This design was run with a modified .lib file in place of the original IHP SG13G2 PDK's. Gate delays, capacitances and power were changed (see the excerpt below), so these are not the results of the original IHP SG13G2. The PDK's .lef, .gds and wire RC files are unchanged.

### config.mk
export PLATFORM = ihp-sg13g2
export DESIGN_NAME = nibble_serial_adder_flat
export DESIGN_NICKNAME = d
export VERILOG_FILES = /design/src/rtl/nibble_serial_adder_if.sv /design/src/rtl/nibble_serial_adder.sv /design/src/flat_wrapper.sv
export SDC_FILE = /design/constraint.sdc
export NUM_CORES = 1
export LEC_CHECK = 0
export BUFFER_PORTS_ARGS = -buffer_cell sg13g2_buf_1
export CORE_MARGIN = 25
export CORE_UTILIZATION = 48
export DETAILED_ROUTE_END_ITERATION = 8
export GPL_TIMING_DRIVEN = 0
export HOLD_SLACK_MARGIN = 0.15
export LIB_FILES = /design/modified/sg13g2_stdcell_typ_1p20V_25C.lib
export PLACE_DENSITY_LB_ADDON = 0.12
export SLEW_MARGIN = 20
export SYNTH_ARGS = -nofsm -noshare
export SYNTH_HDL_FRONTEND = slang
export SYNTH_SLANG_ARGS = --single-unit
### constraint.sdc
create_clock -name clk -period 1.8 [get_ports clk]
set_input_delay 0.18 -clock clk [delete_from_list [all_inputs] [get_ports clk]]
set_output_delay 0.18 -clock clk [all_outputs]
set_load 0.05 [all_outputs]
### src/rtl/nibble_serial_adder_if.sv
// Request/result bundle for nibble_serial_adder.
// Optional macro NIBBLE_SERIAL_ADDER_OVF_EN adds the signed-overflow flag ovf.
interface nibble_serial_adder_if #(
  parameter int unsigned NIBBLES = 4
);
  logic                   start;
  logic                   sub;
  logic [4*NIBBLES-1:0]   a;
  logic [4*NIBBLES-1:0]   b;
  logic                   cin;
  logic                   busy;
  logic                   done;
  logic [4*NIBBLES-1:0]   sum;
  logic                   cout;
`ifdef NIBBLE_SERIAL_ADDER_OVF_EN
  logic                   ovf;

  modport master (output start, sub, a, b, cin, input busy, done, sum, cout, ovf);
  modport slave  (input start, sub, a, b, cin, output busy, done, sum, cout, ovf);
`else
  modport master (output start, sub, a, b, cin, input busy, done, sum, cout);
  modport slave  (input start, sub, a, b, cin, output busy, done, sum, cout);
`endif
endinterface

### src/rtl/nibble_serial_adder.sv
// Digit-serial wide adder/subtractor driving an external combinational 4-bit adder stage.
// One nibble per cycle, carry chained through a register.
// Optional macro NIBBLE_SERIAL_ADDER_OVF_EN adds the held signed-overflow flag ovf.
module nibble_serial_adder #(
  parameter int unsigned NIBBLES = 4
) (
  input  logic                    clk,
  input  logic                    resetn,
  nibble_serial_adder_if.slave    bus,
  output logic [3:0]              add_x,
  output logic [3:0]              add_y,
  output logic                    add_cin,
  input  logic [3:0]              add_s,
  input  logic                    add_cout
);

  localparam int unsigned IdxW = (NIBBLES > 1) ? $clog2(NIBBLES) : 1;
  localparam logic [IdxW-1:0] LastIdx = IdxW'(NIBBLES - 1);

  typedef enum logic [1:0] {StIdle, StRun, StDone} state_e;

  state_e                   state_q, state_d;
  logic [IdxW-1:0]          idx_q, idx_d;
  logic [NIBBLES-1:0][3:0]  opa_q, opa_d;
  logic [NIBBLES-1:0][3:0]  opb_q, opb_d;
  logic [NIBBLES-1:0][3:0]  sum_q, sum_d;
  logic                     carry_q, carry_d;
  logic                     cout_q, cout_d;
`ifdef NIBBLE_SERIAL_ADDER_OVF_EN
  logic                     ovf_q, ovf_d;
`endif

  // Next-state, datapath update and adder-stage drive.
  always_comb begin
    state_d = state_q;
    idx_d   = idx_q;
    opa_d   = opa_q;
    opb_d   = opb_q;
    sum_d   = sum_q;
    carry_d = carry_q;
    cout_d  = cout_q;
`ifdef NIBBLE_SERIAL_ADDER_OVF_EN
    ovf_d   = ovf_q;
`endif
    add_x   = 4'h0;
    add_y   = 4'h0;
    add_cin = 1'b0;

    unique case (state_q)
      StIdle: begin
        if (bus.start) begin
          // Subtraction is A + ~B + 1; result registers keep the previous value.
          opa_d   = bus.a;
          opb_d   = bus.sub ? ~bus.b : bus.b;
          carry_d = bus.sub ? 1'b1 : bus.cin;
          idx_d   = '0;
          state_d = StRun;
        end
      end
      StRun: begin
        add_x        = opa_q[idx_q];
        add_y        = opb_q[idx_q];
        add_cin      = carry_q;
        sum_d[idx_q] = add_s;
        carry_d      = add_cout;
        idx_d        = idx_q + IdxW'(1);
        if (idx_q == LastIdx) begin
          cout_d  = add_cout;
`ifdef NIBBLE_SERIAL_ADDER_OVF_EN
          ovf_d   = (opa_q[idx_q][3] == opb_q[idx_q][3]) && (add_s[3] != opa_q[idx_q][3]);
`endif
          idx_d   = '0;
          state_d = StDone;
        end
      end
      StDone: begin
        state_d = StIdle;
      end
      default: begin
        state_d = StIdle;
      end
    endcase
  end

  // State and datapath registers; reset aborts any operation and clears results.
  always_ff @(posedge clk or negedge resetn) begin
    if (!resetn) begin
      state_q <= StIdle;
      idx_q   <= '0;
      opa_q   <= '0;
      opb_q   <= '0;
      sum_q   <= '0;
      carry_q <= 1'b0;
      cout_q  <= 1'b0;
`ifdef NIBBLE_SERIAL_ADDER_OVF_EN
      ovf_q   <= 1'b0;
`endif
    end else begin
      state_q <= state_d;
      idx_q   <= idx_d;
      opa_q   <= opa_d;
      opb_q   <= opb_d;
      sum_q   <= sum_d;
      carry_q <= carry_d;
      cout_q  <= cout_d;
`ifdef NIBBLE_SERIAL_ADDER_OVF_EN
      ovf_q   <= ovf_d;
`endif
    end
  end

  assign bus.busy = (state_q == StRun);
  assign bus.done = (state_q == StDone);
  assign bus.sum  = sum_q;
  assign bus.cout = cout_q;
`ifdef NIBBLE_SERIAL_ADDER_OVF_EN
  assign bus.ovf  = ovf_q;
`endif

endmodule

### src/flat_wrapper.sv
// flat-port wrapper written by rule: the top's interface ports become plain ports
module nibble_serial_adder_flat 
#(
  parameter int unsigned NIBBLES = 4
)
  (clk, resetn, add_x, add_y, add_cin, add_s, add_cout, bus_start, bus_sub, bus_a, bus_b, bus_cin, bus_busy, bus_done, bus_sum, bus_cout);
  nibble_serial_adder_if #(.NIBBLES(NIBBLES)) bus_i ();
  input  logic clk;
  input  logic resetn;
  output logic [3:0] add_x;
  output logic [3:0] add_y;
  output logic add_cin;
  input  logic [3:0] add_s;
  input  logic add_cout;
  input wire logic [$bits(bus_i.start)-1:0] bus_start;
  input wire logic [$bits(bus_i.sub)-1:0] bus_sub;
  input wire logic [$bits(bus_i.a)-1:0] bus_a;
  input wire logic [$bits(bus_i.b)-1:0] bus_b;
  input wire logic [$bits(bus_i.cin)-1:0] bus_cin;
  output wire logic [$bits(bus_i.busy)-1:0] bus_busy;
  output wire logic [$bits(bus_i.done)-1:0] bus_done;
  output wire logic [$bits(bus_i.sum)-1:0] bus_sum;
  output wire logic [$bits(bus_i.cout)-1:0] bus_cout;
  assign bus_i.start = bus_start;
  assign bus_i.sub = bus_sub;
  assign bus_i.a = bus_a;
  assign bus_i.b = bus_b;
  assign bus_i.cin = bus_cin;
  assign bus_busy = bus_i.busy;
  assign bus_done = bus_i.done;
  assign bus_sum = bus_i.sum;
  assign bus_cout = bus_i.cout;
  nibble_serial_adder #(.NIBBLES(NIBBLES)) u_core (.clk(clk), .resetn(resetn), .bus(bus_i), .add_x(add_x), .add_y(add_y), .add_cin(add_cin), .add_s(add_s), .add_cout(add_cout));
endmodule
### ihp-sg13g2_excerpts/config.mk
# Some lines of ihp-sg13g2/config.mk
# The design's config.mk overrides what is set with ?=.
export DONT_USE_CELLS += \
sg13g2_lgcp_1 \
sg13g2_sighold \
sg13g2_slgcp_1 \
sg13g2_dfrbp_2
export IO_PLACER_V ?= Metal2
export IO_PLACER_H ?= Metal3
export MIN_ROUTING_LAYER    ?= Metal2
export MAX_ROUTING_LAYER    ?= Metal5
### ihp-sg13g2_excerpts/tech.lef
# Some lines of ihp-sg13g2/lef/sg13g2_tech.lef
LAYER Metal1
  TYPE ROUTING ;
  DIRECTION HORIZONTAL ;
  PITCH 0.42 ;
  WIDTH 0.16 ;
END Metal1
LAYER Metal2
  TYPE ROUTING ;
  DIRECTION VERTICAL ;
  PITCH 0.48 ;
  WIDTH 0.20 ;
END Metal2
LAYER Metal3
  TYPE ROUTING ;
  DIRECTION HORIZONTAL ;
  PITCH 0.42 ;
  WIDTH 0.20 ;
END Metal3
LAYER Metal4
  TYPE ROUTING ;
  DIRECTION VERTICAL ;
  PITCH 0.48 ;
  WIDTH 0.20 ;
END Metal4
LAYER Metal5
  TYPE ROUTING ;
  DIRECTION HORIZONTAL ;
  PITCH 0.42 ;
  WIDTH 0.20 ;
END Metal5
# Some lines of ihp-sg13g2/lef/sg13g2_stdcell.lef
SITE CoreSite
  CLASS CORE ;
  SIZE 0.48 BY 3.78 ;
END CoreSite
### ihp-sg13g2_excerpts/setRC.tcl
# Some lines of ihp-sg13g2/setRC.tcl
# kohm/um and pF/um, for estimates until the routed wires are extracted.
set_layer_rc -layer Metal2 -resistance 2.53519E-03 -capacitance 1.69121E-04
set_layer_rc -layer Metal3 -resistance 1.54329E-03 -capacitance 1.82832E-04
set_layer_rc -layer Metal4 -resistance 6.31424E-04 -capacitance 1.66454E-04
set_layer_rc -layer Metal5 -resistance 6.84051E-04 -capacitance 8.57431E-05
set_wire_rc -signal -resistance 2.07259E-03 -capacitance 1.73072E-04
set_wire_rc -clock -resistance 2.48603E-03 -capacitance 1.44812E-04
### ihp-sg13g2_excerpts/modified/cells.lib
/* modified .lib (not the original values) */
/* Excerpt of the modified library that the flow read. Cells: for some kinds of gate, the type with
   the most total area after synthesis. Some cells of the worst setup path after layout are
   included. Some of that path's arcs have their delay table, with only the index points near the
   path's slews and loads. Where several tables fit an arc's edges, the slowest sets its delay;
   tables that set no delay on this path are left out. Further tables are examples, with their first
   few index points only. Other cells, attributes and tables are omitted. */
/* /design/modified/sg13g2_stdcell_typ_1p20V_25C.lib (modified) */
library (sg13g2_stdcell_typ_1p20V_25C) {
  delay_model : table_lookup;
  capacitive_load_unit (1,pf);
  leakage_power_unit : "1pW";
  time_unit : "1ns";
  voltage_unit : "1V";
  input_threshold_pct_fall : 50;
  input_threshold_pct_rise : 50;
  nom_voltage : 1.2;
  output_threshold_pct_fall : 50;
  output_threshold_pct_rise : 50;
  slew_lower_threshold_pct_fall : 20;
  slew_lower_threshold_pct_rise : 20;
  slew_upper_threshold_pct_fall : 80;
  slew_upper_threshold_pct_rise : 80;
  power_lut_template (POWER_7x7ds1) {
    variable_1 : input_transition_time;
    variable_2 : total_output_net_capacitance;
  }
  lu_table_template (TIMING_DELAY_7x7ds1) {
    variable_1 : input_net_transition;
    variable_2 : total_output_net_capacitance;
  }
  power_lut_template (passive_POWER_7x1ds1) {
    variable_1 : input_transition_time;
  }
  cell (sg13g2_a21o_1) {
    area : 12.7008;
    cell_leakage_power : 134.552;
    pin (X) {
      direction : "output";
      function : "((A1*A2)+B1)";
      timing () {
        related_pin : "A1";
        timing_sense : positive_unate;
        timing_type : combinational;
        cell_rise (TIMING_DELAY_7x7ds1) {
          index_1 ("0.0186, 0.0966");
          index_2 ("0.001, 0.0234, 0.039");
          values ( \
            "0.0581535, 0.109051, 0.140741", \
            "0.083983, 0.13497, 0.166645" \
          );
        }
      }
    }
    pin (A1) {
      direction : "input";
      capacitance : 0.00187513;
    }
    pin (A2) {
      direction : "input";
      capacitance : 0.00193706;
    }
    pin (B1) {
      direction : "input";
      capacitance : 0.00181582;
    }
  }
  cell (sg13g2_and2_1) {
    area : 9.072;
    cell_leakage_power : 57.7962;
    pin (X) {
      direction : "output";
      function : "(A*B)";
      timing () {
        related_pin : "B";
        timing_sense : positive_unate;
        timing_type : combinational;
        cell_fall (TIMING_DELAY_7x7ds1) {
          index_1 ("0.0186, 0.0966");
          index_2 ("0.001, 0.0234");
          values ( \
            "0.0694326, 0.1333", \
            "0.110023, 0.175169" \
          );
        }
      }
    }
    pin (A) {
      direction : "input";
      capacitance : 0.00188149;
    }
    pin (B) {
      direction : "input";
      capacitance : 0.00187673;
    }
  }
  cell (sg13g2_buf_1) {
    area : 7.2576;
    pin (X) {
      direction : "output";
      function : "A";
      timing () {
        related_pin : "A";
        timing_sense : positive_unate;
        timing_type : combinational;
        cell_rise (TIMING_DELAY_7x7ds1) {
          index_1 ("0.0186, 0.0966");
          index_2 ("0.0648, 0.108");
          values ( \
            "0.170806, 0.259717", \
            "0.195871, 0.284918" \
          );
        }
      }
    }
    pin (A) {
      direction : "input";
      capacitance : 0.00217285;
    }
  }
  cell (sg13g2_buf_8) {
    area : 23.5872;
    cell_leakage_power : 353.272;
    pin (X) {
      direction : "output";
      function : "A";
    }
    pin (A) {
      direction : "input";
      capacitance : 0.00822315;
    }
  }
  cell (sg13g2_dfrbpq_1) {
    area : 48.9888;
    cell_leakage_power : 214.417;
    pin (Q) {
      direction : "output";
      function : "IQ";
      timing () {
        related_pin : "CLK";
        timing_sense : non_unate;
        timing_type : rising_edge;
        cell_rise (TIMING_DELAY_7x7ds1) {
          index_1 ("0.0186, 0.0966");
          index_2 ("0.001, 0.0234, 0.039");
          values ( \
            "0.115671, 0.163951, 0.196005", \
            "0.143473, 0.192179, 0.224319" \
          );
        }
      }
    }
    pin (CLK) {
      direction : "input";
      capacitance : 0.00282507;
      internal_power () {
        rise_power (passive_POWER_7x1ds1) {
          index_1 ("0.0186, 0.0966");
          values ( \
            "0.00651761, 0.00628969" \
          );
        }
      }
    }
    pin (D) {
      direction : "input";
      capacitance : 0.00144801;
    }
    pin (RESET_B) {
      direction : "input";
      capacitance : 0.00518839;
    }
    ff (IQ,IQN) {
      clear : "RESET_B'";
      clocked_on : "CLK";
      next_state : "D";
    }
  }
  cell (sg13g2_inv_1) {
    area : 5.4432;
    cell_leakage_power : 41.5821;
    pin (Y) {
      direction : "output";
      function : "!(A)";
      timing () {
        related_pin : "A";
        timing_sense : negative_unate;
        timing_type : combinational;
        cell_rise (TIMING_DELAY_7x7ds1) {
          index_1 ("0.0186, 0.0966");
          index_2 ("0.001, 0.0234, 0.039");
          values ( \
            "0.0162461, 0.0670686, 0.101228", \
            "0.0314684, 0.100629, 0.13615" \
          );
        }
      }
    }
    pin (A) {
      direction : "input";
      capacitance : 0.0025807;
    }
  }
  cell (sg13g2_mux2_1) {
    area : 18.144;
    cell_leakage_power : 120.706;
    pin (X) {
      direction : "output";
      function : "(!S*A0)+(S*A1)";
      internal_power () {
        related_pin : "S";
        rise_power (POWER_7x7ds1) {
          index_1 ("0.0186, 0.0966");
          index_2 ("0.001, 0.0234");
          values ( \
            "0.00662604, 0.00690388", \
            "0.00655936, 0.00682311" \
          );
        }
      }
    }
    pin (A0) {
      direction : "input";
      capacitance : 0.00230786;
    }
    pin (A1) {
      direction : "input";
      capacitance : 0.00239423;
    }
    pin (S) {
      direction : "input";
      capacitance : 0.00419176;
    }
  }
  cell (sg13g2_mux4_1) {
    area : 38.1024;
    pin (X) {
      direction : "output";
      function : "(A0*(!S0*!S1))+(A1*(S0*!S1))+(A2*(!S0*S1))+(A3*(S0*S1))";
      timing () {
        related_pin : "S0";
        timing_sense : negative_unate;
        timing_type : combinational;
        when : "(A2 * !A3 * S1)";
        cell_fall (TIMING_DELAY_7x7ds1) {
          index_1 ("0.0966, 0.174, 0.3294");
          index_2 ("0.001, 0.0234");
          values ( \
            "0.182854, 0.24588", \
            "0.202554, 0.265512", \
            "0.231541, 0.29435" \
          );
        }
      }
    }
    pin (A0) {
      direction : "input";
      capacitance : 0.00230939;
    }
    pin (A1) {
      direction : "input";
      capacitance : 0.00229058;
    }
    pin (A2) {
      direction : "input";
      capacitance : 0.00230827;
    }
    pin (A3) {
      direction : "input";
      capacitance : 0.00235953;
    }
    pin (S0) {
      direction : "input";
      capacitance : 0.00684649;
    }
    pin (S1) {
      direction : "input";
      capacitance : 0.00416498;
    }
  }
  cell (sg13g2_nand3b_1) {
    area : 12.7008;
    cell_leakage_power : 94.1668;
    pin (Y) {
      direction : "output";
      function : "!(!A_N*B*C)";
      timing () {
        related_pin : "A_N";
        timing_sense : positive_unate;
        timing_type : combinational;
        cell_rise (TIMING_DELAY_7x7ds1) {
          index_1 ("0.0186, 0.0966");
          index_2 ("0.001, 0.0234, 0.039");
          values ( \
            "0.0565551, 0.123085, 0.167717", \
            "0.0909974, 0.158179, 0.202962" \
          );
        }
      }
    }
    pin (A_N) {
      direction : "input";
      capacitance : 0.00197808;
    }
    pin (B) {
      direction : "input";
      capacitance : 0.00264605;
    }
    pin (C) {
      direction : "input";
      capacitance : 0.00266096;
    }
  }
  cell (sg13g2_nor2_2) {
    area : 10.8864;
    cell_leakage_power : 69.6616;
    pin (Y) {
      direction : "output";
      function : "!(A+B)";
      timing () {
        related_pin : "A";
        timing_sense : negative_unate;
        timing_type : combinational;
        cell_rise (TIMING_DELAY_7x7ds1) {
          index_1 ("0.0186, 0.0966, 0.174");
          index_2 ("0.001, 0.0234");
          values ( \
            "0.0271823, 0.0732801", \
            "0.0432824, 0.0944596", \
            "0.0514674, 0.110904" \
          );
        }
      }
    }
    pin (A) {
      direction : "input";
      capacitance : 0.00429446;
    }
    pin (B) {
      direction : "input";
      capacitance : 0.0041472;
    }
  }
  cell (sg13g2_o21ai_1) {
    area : 9.072;
    cell_leakage_power : 82.316;
    pin (Y) {
      direction : "output";
      function : "!((A1+A2)*B1)";
      timing () {
        related_pin : "A1";
        timing_sense : negative_unate;
        timing_type : combinational;
        cell_rise (TIMING_DELAY_7x7ds1) {
          index_1 ("0.0186, 0.0966, 0.174");
          index_2 ("0.001, 0.0234, 0.039");
          values ( \
            "0.0668415, 0.223627, 0.330984", \
            "0.0953483, 0.256032, 0.363672", \
            "0.113884, 0.283765, 0.391799" \
          );
        }
      }
    }
    pin (A1) {
      direction : "input";
      capacitance : 0.00293325;
    }
    pin (A2) {
      direction : "input";
      capacitance : 0.00290632;
    }
    pin (B1) {
      direction : "input";
      capacitance : 0.00279238;
    }
  }
  cell (sg13g2_or2_1) {
    area : 9.072;
    cell_leakage_power : 73.5328;
    pin (X) {
      direction : "output";
      function : "(A+B)";
      timing () {
        related_pin : "A";
        timing_sense : positive_unate;
        timing_type : combinational;
        cell_rise (TIMING_DELAY_7x7ds1) {
          index_1 ("0.0186, 0.0966, 0.174");
          index_2 ("0.001, 0.0234");
          values ( \
            "0.064258, 0.139469", \
            "0.106625, 0.182432", \
            "0.133947, 0.210745" \
          );
        }
      }
    }
    pin (A) {
      direction : "input";
      capacitance : 0.00209844;
    }
    pin (B) {
      direction : "input";
      capacitance : 0.00195255;
    }
  }
  cell (sg13g2_xor2_1) {
    area : 14.5152;
    cell_leakage_power : 85.0158;
    pin (X) {
      direction : "output";
      function : "(A^B)";
      timing () {
        related_pin : "A";
        timing_sense : non_unate;
        timing_type : combinational;
        cell_rise (TIMING_DELAY_7x7ds1) {
          index_1 ("0.0186, 0.0966");
          index_2 ("0.001, 0.0234");
          values ( \
            "0.0510918, 0.16588", \
            "0.0759855, 0.194677" \
          );
        }
      }
      internal_power () {
        related_pin : "B";
        rise_power (POWER_7x7ds1) {
          index_1 ("0.0186, 0.0966, 0.174");
          index_2 ("0.001, 0.0234, 0.039");
          values ( \
            "0.00712469, 0.00670488, 0.00648784", \
            "0.00642598, 0.00637032, 0.00623009", \
            "0.00626992, 0.00629116, 0.00618825" \
          );
        }
      }
    }
    pin (A) {
      direction : "input";
      capacitance : 0.0042515;
    }
    pin (B) {
      direction : "input";
      capacitance : 0.00380035;
    }
  }
}
The following results are with the modified .lib, not the original.
* Word level (Yosys, flattened, before mapping)
Cells that the tools add are included.
Widths: inputs -> output; s select.
** Word-level totals
- Input port bits :: 42
- Word-level logic and storage cells :: 52
- Flip-flop bits (word level) :: 54
- Output and inout port bits :: 28
** Operators by class
- $add $sub $neg :: 1
- Equality and inequality tests :: 5
- Magnitude comparators :: 2
- Multiplexer cells :: 20
- Reduce and logical (&&, ||, !) cells :: 7
- Bitwise gates (word level) :: 1
** Operators by type and width (number)
- $mux 4 :: 5
- $bmux 4 s2 :: 2
- $bwmux 16 :: 1
- $mux 16 :: 1
- $not 16->16 :: 1
- $demux 4 s2 :: 1
- $mux 2 :: 4
- $pmux 2 s2 :: 2
- $reduce_and 2->1 :: 4
- $eq 2x2->1 const B :: 2
- $lt 2x3->1 const B :: 1
- $mux 1 :: 3
- $add 2x1->2 const B :: 1
- $eq 2x1->1 const B :: 1
- $ge 2x1->1 const B :: 1
- $logic_not 2->1 :: 1
- $ne 2x1->1 const B :: 1
- $ne 2x2->1 const B :: 1
- $pmux 1 s2 :: 1
- $reduce_bool 2->1 :: 1
- $logic_and 1x1->1 :: 1

* Depth between registers and ports, before layout
- Depth in word-level cells :: 5
- Gate-level depth with buffers :: 5
- Depth with buffers taken out :: 3

* Least setup slack after synthesis
Ideal clock, no wire load.
- Path type :: flip-flop to output port
- Start :: register u_core.state_q[0]
- End :: output add_x[0]
- Path slack :: 893 ps
- Required time :: 1620 ps
- Cell stages (with the launch flop) :: 4
- Buffers on the path :: 1
- Arrival :: 727 ps
- Cells stage by stage :: dfrbpq_1 > nor2b_2 > buf_1 > and2_1
** On the way
- Cells in the longest elaborated chain, start to end :: 2
** Ends and longest elaborated chain
- from (decl) :: line nibble_serial_adder.sv:22 : state_e state_q, state_d;
- from (signal assigned) :: line nibble_serial_adder.sv:88 : state_q <= StIdle;
- from (signal assigned) :: line nibble_serial_adder.sv:99 : state_q <= state_d;
- $eq 2x1->1
- via bus_busy :: line flat_wrapper.sv:20 : output wire logic [$bits(bus_i.busy)-1:0] bus_busy;
- $mux 4 :: line nibble_serial_adder.sv:49 : unique case (state_q)
- to (decl) :: line flat_wrapper.sv:10 : output logic [3:0] add_x;
The timed path passes the listed nets, and every way through them passes these cells.

* Worst setup path in the final report
- Start :: register u_core.idx_q[0]
- End :: output add_y[0]
** On the way
- Cells in the longest elaborated chain, start to end :: 3
** Ends and longest elaborated chain
- from (decl) :: line nibble_serial_adder.sv:23 : logic [IdxW-1:0] idx_q, idx_d;
- from (signal assigned) :: line nibble_serial_adder.sv:100 : idx_q <= idx_d;
- $bmux 4 s2 :: line nibble_serial_adder.sv:62 : add_y = opb_q[idx_q];
- $mux 4 (not written as such) :: line nibble_serial_adder.sv:62
- $mux 4 :: line nibble_serial_adder.sv:49
- to (decl) :: line flat_wrapper.sv:11 : output logic [3:0] add_y;
Every way passes these cells. The select of a mux whose other input is x is not followed.

* Use of the excerpt's cells after synthesis
** Cells by type
- dfrbpq_1 :: number 54, area of all instances 2645.4 µm²
- mux2_1 :: number 50, area of all instances 907.2 µm²
- mux4_1 :: number 8, area of all instances 304.8 µm²
- xor2_1 :: number 16, area of all instances 232.2 µm²
- and2_1 :: number 10, area of all instances 90.7 µm²
- buf_8 :: number 3, area of all instances 70.8 µm²
- o21ai_1 :: number 3, area of all instances 27.2 µm²
- nand3b_1 :: number 2, area of all instances 25.4 µm²
- buf_1 :: number 3, area of all instances 21.8 µm²
- nor2_2 :: number 2, area of all instances 21.8 µm²
- inv_1 :: number 3, area of all instances 16.3 µm²
- a21o_1 :: number 1, area of all instances 12.7 µm²
- or2_1 :: number 1, area of all instances 9.1 µm²
- types not in the excerpt (9) :: number 12, area of all instances 128.8 µm²
- total :: number 168, area of all instances 4514.2 µm²

* Slew, load and delay along the final worst setup path
Extracted parasitics: loads include the wires, and delays are computed at the effective capacitance, not at the whole load.
** Launch
- Path type :: flip-flop to output port
- Clock arrival at the launching flip-flop :: 0.1618 ns
** Arc by arc
- dfrbpq_1 :: timing arc CLK to Q, transitions rise to rise, wire delay to the input 0.0000 ns, slew at the input 0.0367 ns, fanout 4, load 0.0210 pF, cell delay 0.1652 ns, output arrival 0.3270 ns
- buf_2 :: timing arc A to X, transitions rise to rise, wire delay to the input 0.0001 ns, slew at the input 0.0683 ns, fanout 3, load 0.0278 pF, cell delay 0.0895 ns, output arrival 0.4166 ns
- buf_1 :: timing arc A to X, transitions rise to rise, wire delay to the input 0.0001 ns, slew at the input 0.0496 ns, fanout 8, load 0.0844 pF, cell delay 0.2197 ns, output arrival 0.6364 ns
- mux4_1 :: timing arc S0 to X, transitions rise to fall, wire delay to the input 0.0015 ns, slew at the input 0.2563 ns, fanout 1, load 0.0027 pF, cell delay 0.2226 ns, output arrival 0.8605 ns
- and2_1 :: timing arc B to X, transitions fall to fall, wire delay to the input 0.0000 ns, slew at the input 0.0321 ns, fanout 1, load 0.0054 pF, cell delay 0.0889 ns, output arrival 0.9495 ns
- buf_1 :: timing arc A to X, transitions fall to fall, wire delay to the input 0.0001 ns, slew at the input 0.0330 ns, fanout 1, load 0.0532 pF, cell delay 0.1330 ns, output arrival 1.0826 ns
** At the end point
- Arrival :: 1.0834 ns
- Required time :: 1.6200 ns
- Path slack :: 0.5366 ns

The following results are with the modified .lib, not the original.
==> results.py <==
metrics = {
    "yosys": {
        "synth_top_cell_area_share_pct": 58.6,
        "synthCells": 168,
        "yosysUniqueCellTypes": 22,
        "yosys_warnings": 1,
        "yosysSeqAreaShare_pct": 58.6,
        "syn-num-nets": 210,
        "syn_area_per_cell_um2": 26.9,
        "synthTopCellsByArea": "dfrbpq_1 59%, mux2_1 20%, mux4_1 6.8%, xor2_1 5.1%, and2_1 2.0%",
        "synth-seq-cells": 54,
        "syn_area_mm2": 0.00451,
        "synth_largest_area_cell": "dfrbpq_1",
    },
    "cells_and_area": {
        "layout_commonest_cell": "buf_1",
        "insertedDiodeCount": 0,
        "postLayoutCoreUtil_pct": 60.4,
        "nNetsFinal": 321,
        "nFillCells": 450,
        "final_cell_mix": "89 x buf_1, 54 x dfrbpq_1, 50 x mux2_1, 16 x xor2_1, 14 x dlygate4sd3_1",
        "area_growth_syn_to_layout_pct": 22.0,
        "drive_gt1_share_pct": 6.81,
    },
    "timing": {
        "setup_viol": 0,
        "slew-limit-headroom_pct": 89.8,
        "setup_tns_ns": 0,
        "hold_violations": 0,
        "slew_viol_final": 0,
        "worst_slew_pin_slew_ns": 0.256,
        "finalCritPeriodShare_pct": 70.2,
        "rsz0062_at_grt": "false",
        "fmax_mhz": 791,
        "drv_fanout": 0,
        "fin_skew_ns": 0.00322,
        "fin_crit_ns": 1.26,
    },
    "worst_setup_path": {
        "path_class": "register to primary output",
        "startpoint": "u_core.idx_q[0]",
        "end_kind": "primary output",
        "rr_worst_depth": 7,
        "cp-start-kind": "register",
        "regToRegStartpoint": "u_core.state_q[0]",
        "r2r-end": "u_core.opa_q[7]",
        "crit_required_ns": 1.62,
        "r2r_slack_ns": 0.86,
        "cp.arrival_ns": 1.08,
        "crit_path_max_fanout": 8,
    },
    "die": {
        "dieArea_mm2": 0.0216,
        "coreArea_mm2": 0.00912,
        "boundaryPins": 70,
        "initial_core_util_pct": 49.5,
        "row_count": 25,
        "fp.dieH_um": 147,
        "fp.dieW_um": 147,
        "nWellTaps": 0,
    },
    "min_path": {
        "holdPathEnd": "u_core.opa_q[7]",
        "worst_hold_path_type": "primary input to register",
        "hold_start": "bus_a[7]",
        "hold_path_depth": 2,
    },
    "drt": {
        "final_antenna_net_count": 0,
        "drt-initial-drc-count": 67,
        "wl_um": 8780,
        "via_count": 1574,
        "drtPass1Iterations": 4,
        "vias_per_cell": 5.64,
        "drc": 0,
        "post_drt_wl_per_cell_um": 31.5,
    },
    "grt": {
        "metal3_usage_pct": 8.68,
        "gr-total-overflow": 0,
        "grtUsagemetal4_pct": 0,
        "grt_pass1_wl_um": 13000,
        "grt_pass1_vias": 1740,
        "busiest_layer": "Metal2",
        "grtUsageTotal_pct": 5.68,
        "grt_max_degree": 9,
        "antenna_found_initial": 0,
        "use_metal2_pct": 14.8,
    },
    "clocking": {
        "cts_sinks": 54,
        "root_buffer": "buf_4",
        "cts_tree": "built",
        "cts_buffers": 9,
        "clkLatencyLatePin_ns": 0.16,
        "htreeDepth": 3,
        "path_clk_slew_ns": 0.04,
        "cts_buffer_depth": 2,
    },
    "placement": {
        "io_buffers": 68,
        "globalplace.congestion": 0.546,
        "dp_hpwl_um": 6920,
    },
    "flow_run": {
        "max_cap_viol_count": 0,
    },
    "status": {
        "status": "finished clean",
    },
    "power": {
        "ir_drop_mv": 3.86,
        "total_leakage_power_nw": 132,
        "power_density_mw_per_mm2": 692,
    },
}
==> metrics by stage <==
stage	instance area (um^2)	total power [W]	hold WS (ns)	setup slack (ns)	instances
after floorplan	4510	0.00299	0.210	0.893	168
after global placement	5010	0.00340	0.219	0.496	236
after detailed placement	5140	0.00347	0.227	0.688	254
after CTS	5350	0.00386	0.151	0.502	269
after global routing	5510	0.00408	0.151	0.441	279
final	5510	0.00381	0.159	0.537	279
==> state kept, by name (all words and copies together) (netlist names) <==
| name | cells |
|---|---|
| u_core.state_q | 2 |
| u_core.idx_q | 2 |
| u_core.bus.sum | 16 |
| u_core.opb_q | 16 |
| u_core.opa_q | 16 |
| u_core.carry_q | 1 |
| u_core.bus.cout | 1 |
==> worst max path at each step <==
stage | end | slack, ns | cells past startpoint
floorplan | add_x[0] | 0.89 | 3
global placement | u_core.opa_q[12] | 0.50 | 1
detailed placement | add_y[0] | 0.69 | 5
CTS | add_y[0] | 0.50 | 5
global route | add_y[1] | 0.44 | 5
finish | add_y[0] | 0.54 | 5
==> cells in the mapped netlist <==
library cell and n:
xor2_1 16, nand3_1 1, nor2b_2 1, a21o_1 1, nor2_2 2, nor4_2 1, or2_1 1, mux4_1 8
mux2_1 50, buf_8 3, a22oi_1 1, buf_4 1, nor2b_1 2, buf_2 2, buf_1 3, dfrbpq_1 54
and2_1 10, nor2_1 2, inv_1 3, nand3b_1 2, a21oi_1 1, o21ai_1 3
==> layer usage <==
metal / vias to the layer above / wire length (um)
Metal1: 871 / -
Metal2: 693 / 4870
Metal3: 10 / 3850
Metal4: 0 / 66
Metal5: - / 0
==> cell type report <==
class                           count  area (um^2)  share of cell area, %
Sequential cell                    54         2650                   48.0
Multi-Input combinational cell    102         1730                   31.4
Timing Repair Buffer              100          853                   15.5
Clock buffer                        9          131                   2.37
Buffer                              9          125                   2.27
Inverter                            3         16.3                  0.296
Clock inverter                      2         10.9                  0.198
==> critical path, cell delays in order (launching register included) <==
cell	delay, ns
dfrbpq_1	0.17
buf_2	0.09
buf_1	0.22
mux4_1	0.22
and2_1	0.09
buf_1	0.13
==> power breakdown <==
| group | total, W | internal [W] | switching [W] |
|---|---|---|---|
| sequential | 0.00164 | 0.00145 | 0.000188 |
| combinational | 0.00179 | 0.000681 | 0.00111 |
| clock | 0.000383 | 0.000136 | 0.000248 |
| total | 0.00381 | 0.00226 | 0.00155 |
==> kinds of logic after synthesis <==
kind of cell | after synthesis | synth area share (%)
xor gates and xnor gates | 16 | 5.14
buffers and inverters | 12 | 3.14
AOI/OAI and AO/OA | 6 | 1.33
and+or+nand+nor | 22 | 4.94
DFF | 54 | 58.6
muxes | 58 | 26.8
==> timing repair <==
| item | CTS | global route |
|---|---|---|
| hold endpoints to repair | 4 | 10 |
| setup buffers | 0 | 0 |
| gates resized for setup | 0 | 0 |
| hold buffers | 4 | 10 |
Power figures use the tool's default switching activity.
